===== config.mk =====
export PLATFORM = ihp-sg13g2
export DESIGN_NAME = alu_issue_arb
export DESIGN_NICKNAME = d
export VERILOG_FILES = /design/src/rtl/alu_pkg.sv /design/src/rtl/rr_arbiter.sv /design/src/rtl/alu_issue_arb.sv
export SDC_FILE = /design/constraint.sdc
export NUM_CORES = 1
export LEC_CHECK = 0
export BUFFER_PORTS_ARGS = -buffer_cell sg13g2_buf_2
export CORE_MARGIN = 22
export CORE_UTILIZATION = 35
export CTS_BUF_LIST = sg13g2_buf_4 sg13g2_buf_8
export CTS_CLUSTER_SIZE = 7
export DETAILED_ROUTE_END_ITERATION = 12
export HOLD_SLACK_MARGIN = 0.03
export PLACE_DENSITY = 0.68
export REMOVE_ABC_BUFFERS = 1
export SETUP_SLACK_MARGIN = 0.3
export SYNTH_ARGS = -nofsm -noshare
export SYNTH_HDL_FRONTEND = slang
export SYNTH_SLANG_ARGS = --single-unit

===== constraint.sdc =====
create_clock -name clk -period 1.3 [get_ports clk]
set_input_delay 0.26 -clock clk [delete_from_list [all_inputs] [get_ports clk]]
set_output_delay 0.26 -clock clk [all_outputs]
set_load 0.005 [all_outputs]

===== src/rtl/alu_pkg.sv =====
// Shared defaults, FSM encoding and ALU opcode constants for the ALU issue arbiter.
package alu_pkg;

  localparam int unsigned DefNreq = 4;
  localparam int unsigned DefW    = 8;
  localparam int unsigned DefOpw  = 3;
  localparam int unsigned DefLat  = 3;

  localparam logic [1:0] StRun   = 2'd0;
  localparam logic [1:0] StDrain = 2'd1;
  localparam logic [1:0] StHalt  = 2'd2;

  localparam logic [DefOpw-1:0] OpAdd  = 3'd0;
  localparam logic [DefOpw-1:0] OpSub  = 3'd1;
  localparam logic [DefOpw-1:0] OpAnd  = 3'd2;
  localparam logic [DefOpw-1:0] OpOr   = 3'd3;
  localparam logic [DefOpw-1:0] OpXor  = 3'd4;
  localparam logic [DefOpw-1:0] OpShl  = 3'd5;
  localparam logic [DefOpw-1:0] OpShr  = 3'd6;
  localparam logic [DefOpw-1:0] OpPass = 3'd7;

  // Requester-id width; a single requester still needs a 1-bit id.
  function automatic int unsigned id_width(input int unsigned n);
    return (n > 1) ? $clog2(n) : 1;
  endfunction

endpackage


===== src/rtl/rr_arbiter.sv =====
// Round-robin arbiter: grants the lowest requesting index strictly above ptr_i, wrapping.
module rr_arbiter
  import alu_pkg::*;
#(
  parameter int unsigned NREQ = DefNreq,
  localparam int unsigned IdW = id_width(NREQ)
) (
  input  logic [NREQ-1:0] req_i,
  input  logic [IdW-1:0]  ptr_i,
  output logic [NREQ-1:0] grant_o
);

  logic [IdW-1:0] idx;
  logic           found;

  always_comb begin
    grant_o = '0;
    found   = 1'b0;
    idx     = '0;
    // Offset NREQ wraps back to ptr_i itself, so a lone requester can be re-granted.
    for (int unsigned off = 1; off <= NREQ; off++) begin
      idx = IdW'((32'(ptr_i) + off) % NREQ);
      if (!found && req_i[idx]) begin
        grant_o[idx] = 1'b1;
        found        = 1'b1;
      end
    end
  end

endmodule


===== src/rtl/alu_issue_arb.sv =====
// Arbitrates NREQ requesters onto one fixed-latency ALU and returns tagged results,
// with a RUN/DRAIN/HALT controller for emptying the pipeline.
module alu_issue_arb
  import alu_pkg::*;
#(
  parameter int unsigned NREQ = DefNreq,
  parameter int unsigned W    = DefW,
  parameter int unsigned OPW  = DefOpw,
  parameter int unsigned LAT  = DefLat,
  localparam int unsigned IdW = id_width(NREQ)
) (
  input  logic              clk,
  input  logic              reset,
  input  logic [NREQ-1:0]   req_valid,
  output logic [NREQ-1:0]   req_ready,
  input  logic [NREQ*OPW-1:0] req_op,
  input  logic [NREQ*W-1:0] req_a,
  input  logic [NREQ*W-1:0] req_b,
  output logic              alu_valid,
  output logic [OPW-1:0]    alu_op,
  output logic [W-1:0]      alu_a,
  output logic [W-1:0]      alu_b,
  input  logic [W-1:0]      alu_result,
  output logic              rsp_valid,
  output logic [IdW-1:0]    rsp_id,
  output logic [W-1:0]      rsp_data,
  input  logic              drain_req,
  output logic              idle
);

  localparam int unsigned CntW = $clog2(LAT + 2);

  logic [1:0]      state_q, state_d;
  logic [IdW-1:0]  ptr_q, ptr_d;
  logic [CntW-1:0] cnt_q, cnt_d;

  logic [NREQ-1:0] grant;
  logic            accept;
  logic [IdW-1:0]  grant_id;
  logic [OPW-1:0]  sel_op;
  logic [W-1:0]    sel_a, sel_b;

  logic            alu_valid_q;
  logic [OPW-1:0]  alu_op_q;
  logic [W-1:0]    alu_a_q, alu_b_q;
  logic [IdW-1:0]  alu_id_q;

  logic [LAT-1:0]  tag_vld_q;
  logic [IdW-1:0]  tag_id_q [LAT];
  logic            rsp_set;

  logic            rsp_valid_q;
  logic [IdW-1:0]  rsp_id_q;
  logic [W-1:0]    rsp_data_q;

  rr_arbiter #(
    .NREQ (NREQ)
  ) u_arb (
    .req_i   (req_valid),
    .ptr_i   (ptr_q),
    .grant_o (grant)
  );

  assign req_ready = (state_q == StRun) ? grant : '0;
  assign accept    = |(req_valid & req_ready);

  always_comb begin
    grant_id = '0;
    sel_op   = '0;
    sel_a    = '0;
    sel_b    = '0;
    for (int unsigned i = 0; i < NREQ; i++) begin
      if (grant[i]) begin
        grant_id = IdW'(i);
        sel_op   = req_op[i*OPW +: OPW];
        sel_a    = req_a[i*W +: W];
        sel_b    = req_b[i*W +: W];
      end
    end
  end

  assign ptr_d = accept ? grant_id : ptr_q;

  // A tag leaving the last stage lines up with the ALU result for that op.
  assign rsp_set = tag_vld_q[LAT-1];

  always_comb begin
    unique case ({accept, rsp_set})
      2'b10:   cnt_d = cnt_q + CntW'(1);
      2'b01:   cnt_d = cnt_q - CntW'(1);
      default: cnt_d = cnt_q;
    endcase
  end

  always_comb begin
    state_d = state_q;
    case (state_q)
      StRun: begin
        if (drain_req) state_d = StDrain;
      end
      StDrain: begin
        if (!drain_req)          state_d = StRun;
        else if (cnt_q == '0)    state_d = StHalt;
      end
      StHalt: begin
        if (!drain_req) state_d = StRun;
      end
      default: state_d = StRun;
    endcase
  end

  always_ff @(posedge clk or negedge reset) begin
    if (!reset) begin
      state_q <= StRun;
      ptr_q   <= IdW'(NREQ - 1);
      cnt_q   <= '0;
    end else begin
      state_q <= state_d;
      ptr_q   <= ptr_d;
      cnt_q   <= cnt_d;
    end
  end

  always_ff @(posedge clk or negedge reset) begin
    if (!reset) begin
      alu_valid_q <= 1'b0;
      alu_op_q    <= '0;
      alu_a_q     <= '0;
      alu_b_q     <= '0;
      alu_id_q    <= '0;
    end else begin
      alu_valid_q <= accept;
      if (accept) begin
        alu_op_q <= sel_op;
        alu_a_q  <= sel_a;
        alu_b_q  <= sel_b;
        alu_id_q <= grant_id;
      end
    end
  end

  always_ff @(posedge clk or negedge reset) begin
    if (!reset) begin
      tag_vld_q <= '0;
      for (int unsigned k = 0; k < LAT; k++) tag_id_q[k] <= '0;
    end else begin
      tag_vld_q[0] <= alu_valid_q;
      tag_id_q[0]  <= alu_id_q;
      for (int unsigned k = 1; k < LAT; k++) begin
        tag_vld_q[k] <= tag_vld_q[k-1];
        tag_id_q[k]  <= tag_id_q[k-1];
      end
    end
  end

  always_ff @(posedge clk or negedge reset) begin
    if (!reset) begin
      rsp_valid_q <= 1'b0;
      rsp_id_q    <= '0;
      rsp_data_q  <= '0;
    end else begin
      rsp_valid_q <= rsp_set;
      if (rsp_set) begin
        rsp_id_q   <= tag_id_q[LAT-1];
        rsp_data_q <= alu_result;
      end
    end
  end

  assign alu_valid = alu_valid_q;
  assign alu_op    = alu_op_q;
  assign alu_a     = alu_a_q;
  assign alu_b     = alu_b_q;
  assign rsp_valid = rsp_valid_q;
  assign rsp_id    = rsp_id_q;
  assign rsp_data  = rsp_data_q;
  assign idle      = (state_q == StHalt) && (cnt_q == '0);

  a_ready_onehot: assert property (@(posedge clk) disable iff (!reset) $onehot0(req_ready));
  a_cnt_range:    assert property (@(posedge clk) disable iff (!reset)
                                   cnt_q <= CntW'(LAT + 1));

endmodule


# Yosys cells after proc, flatten, opt, wreduce, memory -nomap -nowiden

Cells that the tools add are included.

Bits in registers: 49
Bits of input ports: 91
Output and inout port bits: 36
Logic and storage cells: 101

Add/sub/neg operators: 6
Magnitude comparators: 8
Equal/unequal tests: 7
Mux-type cells: 45
Bitwise operators: 4
Reductions and logical operators: 16

Operator list:

| kind                  | number |
|---|---|
| $mux W8               | 8 |
| $mux W4               | 5 |
| $lt A2 B3 Y1 const B  | 4 |
| $mux W1               | 12 |
| $mux W2               | 6 |
| $mux W3               | 4 |
| $or A4 B4 Y4          | 3 |
| $bmux W1 S2           | 4 |
| $demux W1 S2          | 4 |
| $ge A2 B1 Y1 const B  | 4 |
| $logic_and A1 B1 Y1   | 8 |
| $pmux W2 S3           | 1 |
| $pmux W3 S2           | 1 |
| $add A2 B1 Y2 const B | 2 |
| $add A2 B2 Y2 const B | 2 |
| $and A4 B4 Y4         | 1 |
| $eq A2 B1 Y1 const B  | 2 |
| $eq A2 B2 Y1 const B  | 2 |
| $ne A2 B2 Y1 const B  | 2 |
| $reduce_or A4 Y1      | 1 |
| $add A3 B1 Y3 const B | 1 |
| $logic_not A1 Y1      | 3 |
| $logic_not A3 Y1      | 1 |
| $ne A3 B3 Y1 const B  | 1 |
| 4 further kinds       | 4 |

# Longest topological paths before layout

Gate-level depths: netlist of run 1.

Word-level depth: 18
Gate-level depth with buffers: 7
Mapped depth without buffers: 6

# By module

A second synthesis of run 1 with hierarchy kept.

Cells, all modules: 257
Area, all modules: 4783.8 um^2

Modules (own cells, without submodules):

| module        | instances | cells each | area an instance (um^2) | sequential area each (um^2) |
|---|---|---|---|---|
| alu_issue_arb | 1         | 234        | 4593.3                  | 2400.5 |
| rr_arbiter    | 1         | 23         | 190.5                   | 0.0 |

# Worst setup path before layout of run 1

No wires, ideal clock.

Path kind: input -> output
Start point: input port req_valid[0]
End point: output port req_ready[3]
Data arrival time: 0.848 ns
Data required time: 1.040 ns
Slack: 0.192 ns
Stages: 5
Path buffers: 1
Cell sequence: nor2_2 > a21oi_2 > o21ai_1 > buf_8 > nor2b_1

Cells in the longest elaborated chain, start to end: 13
Elaborated cells on any way between the ends: 25
Those cells by class: mux: 16; bitwise: 3; reduce/logical: 6

RTL lines:

| item                          | line                | text |
|---|---|---|
| start, declared               | alu_issue_arb.sv:14 | `input logic [NREQ-1:0] req_valid,` |
| $bmux W1 S2                   | rr_arbiter.sv:23    | `if (!found && req_i[idx]) begin` |
| $mux W1 (implied by the code) | rr_arbiter.sv:23    |  |
| $mux W1                       | rr_arbiter.sv:23    |  |
| $logic_not A1 Y1              | rr_arbiter.sv:23    |  |
| $logic_and A1 B1 Y1           | rr_arbiter.sv:23    |  |
| $mux W1                       | rr_arbiter.sv:23    |  |
| $logic_not A1 Y1              | rr_arbiter.sv:23    |  |
| $logic_and A1 B1 Y1           | rr_arbiter.sv:23    |  |
| $mux W1                       | rr_arbiter.sv:23    |  |
| $logic_not A1 Y1              | rr_arbiter.sv:23    |  |
| $logic_and A1 B1 Y1           | rr_arbiter.sv:23    |  |
| $mux W4 (*)                   | rr_arbiter.sv:23    |  |
| $mux W4 (*)                   | alu_issue_arb.sv:64 | `assign req_ready = (state_q == StRun) ? grant : '0;` |
| end, declared                 | alu_issue_arb.sv:15 | `output logic [NREQ-1:0] req_ready,` |

Every way passes the cells marked *; elsewhere a longest branch is shown, timed or not. The select of a mux whose other input is x is not followed.

# Final worst setup path of run 1

Start point: register ptr_q[1]
End point: output port req_ready[2]

Cells in the longest elaborated chain, start to end: 14
Elaborated cells on any way between the ends: 49
Those cells by class: add/sub: 4; order compare: 8; mux: 24; bitwise: 3; reduce/logical: 10

RTL lines:

| item                                                                  | line                 | text |
|---|---|---|
| start, declared                                                       | alu_issue_arb.sv:34  | `logic [IdW-1:0] ptr_q, ptr_d;` |
| start signal, assigned                                                | alu_issue_arb.sv:115 | `ptr_q <= IdW'(NREQ - 1);` |
| start signal, assigned                                                | alu_issue_arb.sv:119 | `ptr_q <= ptr_d;` |
| parallel branches: the longest is 12 deep, another holds $lt A2 B3 Y1 | -                    |  |
| $mux W4 (*)                                                           | rr_arbiter.sv:23     |  |
| $mux W4 (*)                                                           | alu_issue_arb.sv:64  |  |

Every way passes the cells marked *. The select of a mux whose other input is x is not followed.

==> flow_summary_export.csv, run 1 <==
group,metric,value,unit
outcome,status,"completed",
yosys,synth_top_cell_by_area,"dfrbpq_1",
timing,fanout_violations,0,
hold_path,min_from,"drain_req",
grt,grt_pass1_wl,16.9,mm
final_layout,nFillCells,675,
timing,slew_headroom,91.0,%
yosys,synth.area.top_cells,"dfrbpq_1, a22oi_1, a221oi_1",
yosys,synth_area,4140,µm²
timing,finalWorstSetupSlack,0.0952,ns
floorplanning,fp.coreArea,11500,µm²
floorplanning,die_w,153,µm
power,combPwrFrac,34.0,%
critical_path,cpPeakStageDelay,0.21,ns
placed_design,dpl_cell_area,5450,µm²
timing,hold_viol,0,
critical_path,path_class,"flop to primary output",
critical_path,start_kind,"flop",
grt,gr-total-overflow,0,
floorplanning,initial_core_util,36.1,%
power,p_sw,1.45,mW
cts,cts_root_buffer,"buf_4",
timing,skew,0.00806,ns
critical_path,reg2reg_depth,10,
timing,period_share,92.7,%
power,swShare,25.1,%
timing,rsz0062_at_grt,"true",
yosys,synth_seq_area_share,58.0,%
critical_path,critPathSlowestCell,"dfrbpq_2",
grt,grt_use_total,6.65,%
power,internal_power,4.31,mW
detailed_routing,vias,2294,
cts,cts.sinks,49,
placed_design,gp_congestion,0.562,
critical_path,cp.arrival,0.94,ns
floorplanning,taps,0,
detailed_routing,drc,0,
detailed_routing,routed_wl,11.7,mm
critical_path,rrSetupSlack,0.12,ns
power,clkPwrFrac,10.6,%
floorplanning,io_pins,127,
hold_path,holdPathStages,2,
power,finalPower,5.76,mW
grt,antenna_found_initial,0,
yosys,ys_ff_latch,49,
power,sequentialPowerShare,55.4,%
power,p_per_area,954,nW/µm²
critical_path,r2r-end,"ptr_q[0]",
critical_path,path_buf_inv,2,
final_layout,final_common_cell,"buf_2",
power,p_leak,380,nW
placed_design,dpl.hpwl,9.43,mm
critical_path,path_cells,"buf_2 > nand2b_1 > a21oi_1 > nor3_1 > buf_2",
cts,cts_buffer_depth,2,
cts,ctsHtreeMaxLevel,3,
floorplanning,dieHeight,153,µm
cts,clk_pin_slew_worst_paths,0.05,ns
final_layout,most-common-layout-cells,"buf_2, dfrbpq_1, a22oi_1, buf_1, inv_1",
grt,grt_pass1_vias,2246,
final_layout,drive_above_1_share,45.2,%
detailed_routing,wl_per_cell,29.4,µm
timing,setup_violations,0,
critical_path,required,1.04,ns
floorplanning,die-area,23300,µm²
timing,min_period,1.20,ns
yosys,yosysWarnings,1,
cts,clk_latency,0.24,ns
critical_path,crit_path_end_kind,"primary output",
timing,max_freq,830,MHz
final_layout,finish.net_count,484,
yosys,post-synth-top-area-fraction,58.0,%
final_layout,final_area,6040,µm²
final_layout,area_growth,45.9,%
hold_path,holdPathEnd,"state_q[1]",
yosys,syn_area_per_cell,20.0,µm²
critical_path,path_depth,5,
floorplanning,rows,28,
hold_path,hold_class,"primary input to flop",
critical_path,cp_max_fo,3,
power,irDropWorstVdd,11.8,mV
detailed_routing,first_iter_violations,155,
yosys,ys_types,28,
detailed_routing,drt_first_pass_iters,4,
placed_design,port_buffers,126,
timing,worst_pin_slew,0.225,ns
timing,drv_slew,0,
timing,finalSetupTns,0,ns
grt,grt_max_degree,9,
yosys,synth_cells,207,
critical_path,crit_top_cell,"buf_2",
detailed_routing,ant_nets,0,
final_layout,diodes,0,
cts,cts_tree,"done",
placed_design,pre_cts_slack,-0.0772,ns
cts,numCtsBuffers,9,
run,maxCapViolations,0,
cts,hold_buffers,0,
critical_path,path_delay_family,"simple AND/OR/NAND/NOR gates",
critical_path,r2r_start,"ptr_q[1]",
detailed_routing,detail_route.vias_per_cell,5.76,
[worst max path at each step]
stage / to / from / slack, ns
final: req_ready[2] / ptr_q[1] / 0.1
after detailed placement: alu_b[4] / req_valid[3] / -0.08
after CTS: req_ready[0] / ptr_q[1] / 0.11
after global placement: alu_b[5] / req_valid[3] / 0.04
after floorplan: req_ready[3] / req_valid[0] / -0.09
after global routing: req_ready[1] / ptr_q[1] / 0.02
[state kept, by name, summed over array words and instances (netlist names)]
signal,flops
alu_valid,1
tag_vld_q,3
alu_op,3
alu_a,8
state_q,2
ptr_q,2
tag_id_q,6
rsp_data,8
alu_b,8
rsp_valid,1
rsp_id,2
cnt_q,3
alu_id_q,2
[through the flow]
| stage | util [%] | std cells | hold WS [ns] |
|---|---|---|---|
| floorplan | - | 192 | 0.184 |
| global placement | 47.4 | 357 | 0.185 |
| detailed placement | 47.4 | 358 | 0.184 |
| CTS | 50.9 | 388 | 0.169 |
| global route | 52.6 | 398 | 0.153 |
| finish | 52.6 | 398 | 0.178 |
[timing repair]
action,4_1_cts,5_1_grt
pin swaps,9,44
gates resized for setup,26,18
setup buffers,14,10
endpoints found under the setup margin,30,30
[area by class of cell]
cell class              instances  area, µm²  share of cell area [%]
multi-input cells             118       1420                    23.6
clock buffers                   9        131                    2.16
inverters                      25        151                    2.49
repair buffers                190       1890                    31.3
clock inverters                 7       38.1                   0.631
flip-flops and latches         49       2410                    39.8
[power by group through the flow]
stage                     Clock (mW)  Combinational [mW]  Sequential, mW
after floorplan                    0               0.719            3.17
after global placement             0                1.60            3.18
after detailed placement           0                1.63            3.20
after CTS                      0.630                1.79            3.19
after global routing           0.680                2.14            3.24
final                          0.612                1.96            3.19
[cell usage after synthesis]
master,number
a21o_1,3
a21oi_1,6
a21oi_2,1
a221oi_1,19
a22oi_1,38
and2_1,1
buf_1,3
buf_2,2
buf_4,5
buf_8,5
dfrbpq_1,49
inv_1,24
inv_2,1
mux2_1,10
nand2_1,2
nand2b_1,5
nand3_1,2
nand3b_1,1
nor2_1,6
nor2_2,1
nor2b_1,4
nor3_1,4
nor3_2,1
nor4_1,1
o21ai_1,8
or2_1,1
xnor2_1,2
xor2_1,2
[metal layers]
metal | wire length, µm | vias up | GRT usage, %
Metal5 | 0 | - | 0
Metal4 | 346 | 0 | 0
Metal3 | 4790 | 65 | 9.17
Metal2 | 6570 | 1034 | 18.6
Metal1 | - | 1195 | -
[worst register-to-register path, stage delays in order (launching register included)]
cell and delay (ns):
dfrbpq_2 0.21, buf_8 0.09, nor2_2 0.03, o21ai_1 0.14, a21oi_2 0.09, buf_1 0.07
buf_2 0.08, buf_8 0.10, buf_1 0.08, nor3_2 0.08, a21o_1 0.10
[cells by family after synthesis]
family	synth area share, %
AOI/OAI and AO/OA	21.0
and+or+nand+nor	6.36
DFF	58.0
buffers and inverters	8.90
xor gates and xnor gates	1.40
muxes	4.38
Note: power is estimated with default switching activity, not from simulation.
==> inputs of run 2 (changes only) <==
--- a/config.mk
+++ b/config.mk
@@ -6,6 +6,7 @@
 export NUM_CORES = 1
 export LEC_CHECK = 0
 export BUFFER_PORTS_ARGS = -buffer_cell sg13g2_buf_2
+export CAP_MARGIN = 15
 export CORE_MARGIN = 22
 export CORE_UTILIZATION = 35
 export CTS_BUF_LIST = sg13g2_buf_4 sg13g2_buf_8
@@ -14,7 +15,6 @@
 export HOLD_SLACK_MARGIN = 0.03
 export PLACE_DENSITY = 0.68
 export REMOVE_ABC_BUFFERS = 1
-export SETUP_SLACK_MARGIN = 0.3
 export SYNTH_ARGS = -nofsm -noshare
 export SYNTH_HDL_FRONTEND = slang
 export SYNTH_SLANG_ARGS = --single-unit
==> flow_summary_export.csv, run 2 (same netlist as run 1, synthesis figures left out) <==
group,metric,value,unit
grt,grt_max_degree,9,
floorplanning,die-area,23300,µm²
detailed_routing,first_iter_violations,119,
grt,grt_pass1_vias,2184,
critical_path,setup.worst_path.end,"ptr_q[0]",
final_layout,stdcell_count,378,
floorplanning,io_pins,127,
timing,drv_slew,0,
floorplanning,taps,0,
cts,cts.sinks,49,
detailed_routing,ant_nets,0,
timing,fin_hold_ws,0.184,ns
final_layout,area_growth,36.8,%
outcome,status,"completed",
placed_design,dpl.cell_count,358,
placed_design,gp_congestion,0.562,
timing,skew,0.00466,ns
detailed_routing,drt_first_pass_iters,4,
critical_path,crit_path_end_kind,"flop",
cts,clk_latency,0.23,ns
final_layout,drive_above_1_share,42.3,%
cts,clk_pin_slew_worst_paths,0.05,ns
power,p_per_area,960,nW/µm²
cts,cts_buffer_depth,2,
critical_path,r2r-end,"ptr_q[0]",
critical_path,cp_max_fo,8,
floorplanning,initial_core_util,36.1,%
timing,min_period,1.22,ns
timing,slew_headroom,91.0,%
cts,ctsHtreeMaxLevel,3,
power,p_leak,393,nW
critical_path,rrSetupSlack,0.08,ns
final_layout,final_common_cell,"buf_2",
detailed_routing,routed_wl,11.2,mm
grt,antenna_found_initial,0,
cts,cts_root_buffer,"buf_4",
timing,worst_pin_slew,0.225,ns
final_layout,finish.net_count,464,
grt,gr-total-overflow,0,
final_layout,most-common-layout-cells,"buf_2, dfrbpq_1, a22oi_1",
critical_path,path_class,"flop to flop",
critical_path,startpoint,"state_q[0]",
critical_path,cp.arrival,1.33,ns
final_layout,diodes,0,
timing,hold_viol,0,
detailed_routing,wl_per_cell,29.7,µm
grt,grt_pass1_wl,16.3,mm
timing,period_share,94.1,%
critical_path,r2r_start,"state_q[0]",
hold_path,hold_class,"primary input to flop",
floorplanning,die_w,153,µm
power,irDropWorstVdd,10.3,mV
detailed_routing,drc,0,
timing,fanout_violations,0,
critical_path,reg2reg_depth,7,
cts,hold_buffers,0,
detailed_routing,detail_route.vias_per_cell,5.75,
timing,rsz0062_at_grt,"false",
run,maxCapViolations,0,
floorplanning,fp.coreArea,11500,µm²
critical_path,required,1.41,ns
placed_design,dpl.hpwl,9.43,mm
floorplanning,rows,28,
placed_design,pre_cts_slack,-0.0772,ns
timing,finalWorstSetupSlack,0.0772,ns
timing,setup_violations,0,
critical_path,start_kind,"flop",
floorplanning,dieHeight,153,µm
detailed_routing,wl_metal4,236,µm
detailed_routing,route.metal3.wl,4.69,mm
detailed_routing,vias,2172,
placed_design,port_buffers,126,
cts,cts_tree,"done",
timing,max_freq,818,MHz
detailed_routing,metal2_length,6.30,mm
cts,numCtsBuffers,9,
grt,grt_use_total,6.47,%
run 2: cell types whose count changed in the layout (fill, tap and decap cells not counted), sizes merged:
cell,before,now
buf,199,179
run 2: area by class of cell:
cell class              instances  area [µm²]
fillers                       709        5820
flip-flops and latches         49        2400
repair buffers                170        1570
multi-input cells             118        1380
inverters                      25         138
clock buffers                   9         131
clock inverters                 7        38.1
run 2: layer usage:
layer,vias to the layer above,part of all wire (%),track usage [%]
Metal1,1151,-,-
Metal2,976,56,17.9
Metal3,45,42,9.08
Metal4,0,2.1,0
Metal5,-,0,0
run 2: metrics by stage:
step                setup TNS [ns]  utilization (%)  area (µm²)  total power [mW]
floorplan                   -0.215                -        3910              3.89
global placement                 0             47.4        5440              4.78
detailed placement          -0.879             47.4        5450              4.83
CTS                              0             49.0        5630              5.46
global route                     0             49.3        5660              5.74
finish                           0             49.3        5660              5.44
run 2: worst min-delay path by stage:
stage	slack (ns)	startpoint	cells after the start	to
floorplan	0.18	tag_id_q[2]	0	tag_id_q[0]
global placement	0.18	tag_id_q[3]	0	tag_id_q[1]
detailed placement	0.18	tag_id_q[4]	0	tag_id_q[2]
CTS	0.17	drain_req	2	state_q[1]
global route	0.16	drain_req	2	state_q[1]
finish	0.18	drain_req	2	state_q[1]
run 2: worst max-delay path: stages (launching register included):
cell	delay [ns]
dfrbpq_1	0.20
or2_1	0.17
a21o_2	0.20
buf_8	0.10
buf_2	0.11
buf_1	0.08
nor3_1	0.15
a21o_1	0.11
run 2: report_power, final:
group / internal, mW / total [mW] / switching (mW)
clock: 0.271 / 0.600 / 0.328
sequential: 2.94 / 3.17 / 0.234
combinational: 0.881 / 1.67 / 0.784
run 2: timing repair:
item,in CTS,in global routing
pin swaps,1,1
setup buffers,1,3
gates resized for setup,3,3
setup endpoints to repair,3,20
==> inputs of run 3 (changes only) <==
--- a/config.mk
+++ b/config.mk
@@ -8,12 +8,12 @@
 export BUFFER_PORTS_ARGS = -buffer_cell sg13g2_buf_2
 export CAP_MARGIN = 15
 export CORE_MARGIN = 22
-export CORE_UTILIZATION = 35
+export CORE_UTILIZATION = 45
 export CTS_BUF_LIST = sg13g2_buf_4 sg13g2_buf_8
 export CTS_CLUSTER_SIZE = 7
 export DETAILED_ROUTE_END_ITERATION = 12
 export HOLD_SLACK_MARGIN = 0.03
-export PLACE_DENSITY = 0.68
+export PLACE_DENSITY = 0.84
 export REMOVE_ABC_BUFFERS = 1
 export SYNTH_ARGS = -nofsm -noshare
 export SYNTH_HDL_FRONTEND = slang
==> flow_summary_export.csv, run 3 (same netlist as run 1, synthesis figures left out) <==
group,metric,value,unit
final_layout,final_common_cell,"buf_2",
cts,cts_root_buffer,"buf_4",
timing,slew_headroom,91.0,%
power,p_per_area,964,nW/µm²
final_layout,finish.net_count,464,
final_layout,most-common-layout-cells,"buf_2, dfrbpq_1, a22oi_1",
detailed_routing,first_iter_violations,117,
grt,antenna_found_initial,0,
floorplanning,rows,25,
critical_path,cpPeakStageDelay,0.20,ns
grt,grt_pass1_vias,2241,
floorplanning,dieHeight,140,µm
cts,hold_buffers,0,
timing,skew,0.00461,ns
final_layout,area_growth,36.0,%
run,maxCapViolations,0,
placed_design,dpl.hpwl,9.20,mm
power,p_leak,249,nW
timing,setup_violations,0,
critical_path,crit_path_end_kind,"primary output",
placed_design,port_buffers,126,
placed_design,gp_congestion,0.612,
placed_design,dpl.cell_count,358,
detailed_routing,detail_route.vias_per_cell,5.86,
timing,max_freq,818,MHz
grt,grt_use_total,7.71,%
grt,grt_max_degree,9,
hold_path,hold_class,"primary input to flop",
critical_path,path_class,"flop to primary output",
timing,fanout_violations,0,
critical_path,path_delay_family,"simple AND/OR/NAND/NOR gates",
detailed_routing,drc,0,
outcome,status,"completed",
cts,clk_latency,0.24,ns
grt,grt_pass1_wl,16.1,mm
floorplanning,die_w,140,µm
critical_path,required,1.04,ns
placed_design,dpl_cell_area,5400,µm²
final_layout,diodes,0,
critical_path,start_kind,"flop",
final_layout,stdcell_count,378,
detailed_routing,ant_nets,0,
final_layout,drive_above_1_share,41.0,%
timing,worst_pin_slew,0.226,ns
timing,finalSetupTns,0,ns
timing,hold_viol,0,
detailed_routing,vias,2216,
cts,clk_pin_slew_worst_paths,0.05,ns
detailed_routing,routed_wl,11.0,mm
floorplanning,initial_core_util,45.9,%
final_layout,final_area,5630,µm²
cts,cts_buffer_depth,2,
critical_path,cp_max_fo,6,
cts,ctsHtreeMaxLevel,3,
grt,gr-total-overflow,0,
detailed_routing,wl_per_cell,29.1,µm
timing,min_period,1.22,ns
critical_path,critPathSlowestCell,"dfrbpq_2",
timing,drv_slew,0,
cts,numCtsBuffers,9,
timing,period_share,94.1,%
critical_path,path_buf_inv,2,
cts,cts.sinks,49,
floorplanning,die-area,19600,µm²
floorplanning,taps,0,
critical_path,cp.arrival,0.96,ns
cts,cts_tree,"done",
critical_path,crit_top_cell,"o21ai_1",
power,irDropWorstVdd,11.2,mV
detailed_routing,drt_first_pass_iters,4,
floorplanning,fp.coreArea,9030,µm²
floorplanning,io_pins,127,
critical_path,path_cells,"buf_8 > o21ai_1 > nand3_1 > o21ai_1 > nor2b_1 > buf_2",
==> run 3: through the flow <==
step	setup WS [ns]	total power, mW	hold slack (ns)	utilization (%)
floorplan	-0.0941	3.89	0.184	-
CTS	0.00574	5.41	0.166	61.8
global placement	0.0476	4.71	0.184	59.8
finish	0.0772	5.43	0.177	62.4
detailed placement	0.00687	4.79	0.184	59.8
global route	-0.0143	5.72	0.149	62.4
==> run 3: final cells by class <==
type                            instances  area [µm²]
Multi-Input combinational cell        118        1380
Fill cell                             472        3390
Inverter                               25         138
Clock buffer                            9         131
Timing Repair Buffer                  170        1540
Clock inverter                          7        38.1
Sequential cell                        49        2400
==> run 3: metal layers <==
metal	wire length [µm]	global-route usage, %	share of wire (%)	vias up
Metal2	6070	21.2	55	1011
Metal1	-	-	-	1148
Metal3	4630	10.9	42	57
Metal5	0	0	0	-
Metal4	300	0	2.7	0
==> run 3: power breakdown <==
group,switching [mW],internal (mW)
combinational,0.792,0.860
clock,0.338,0.271
sequential,0.229,2.94
total,1.36,4.07
==> run 3: worst reg2reg max path, stage delays in order (launching register included) <==
cell and delay (ns):
dfrbpq_2 0.20, buf_8 0.08, o21ai_1 0.04, nand3_1 0.09, o21ai_1 0.08, buf_1 0.12
buf_8 0.09, buf_1 0.14, a22oi_1 0.11, a22oi_1 0.09
==> run 3: worst paths after layout <==
check | start | cells after the start | end | slack, ns
min | drain_req | 2 | state_q[1] | 0.18
max reg2reg | ptr_q[1] | 9 | alu_b[0] | 0.11
min in group asynchronous | reset | 1 | rsp_data[0] | 0.20
max in group asynchronous | reset | 3 | alu_op[1] | 0.69
min reg2reg | tag_id_q[5] | 0 | tag_id_q[3] | 0.20
max | ptr_q[1] | 6 | req_ready[3] | 0.08
==> run 3: timing repair <==
item / in CTS / in global routing
setup endpoints to repair: 1 / 2
setup buffers: 0 / 4
resized for setup: 2 / 3
cloned: 0 / 0
pin swaps: 0 / 2
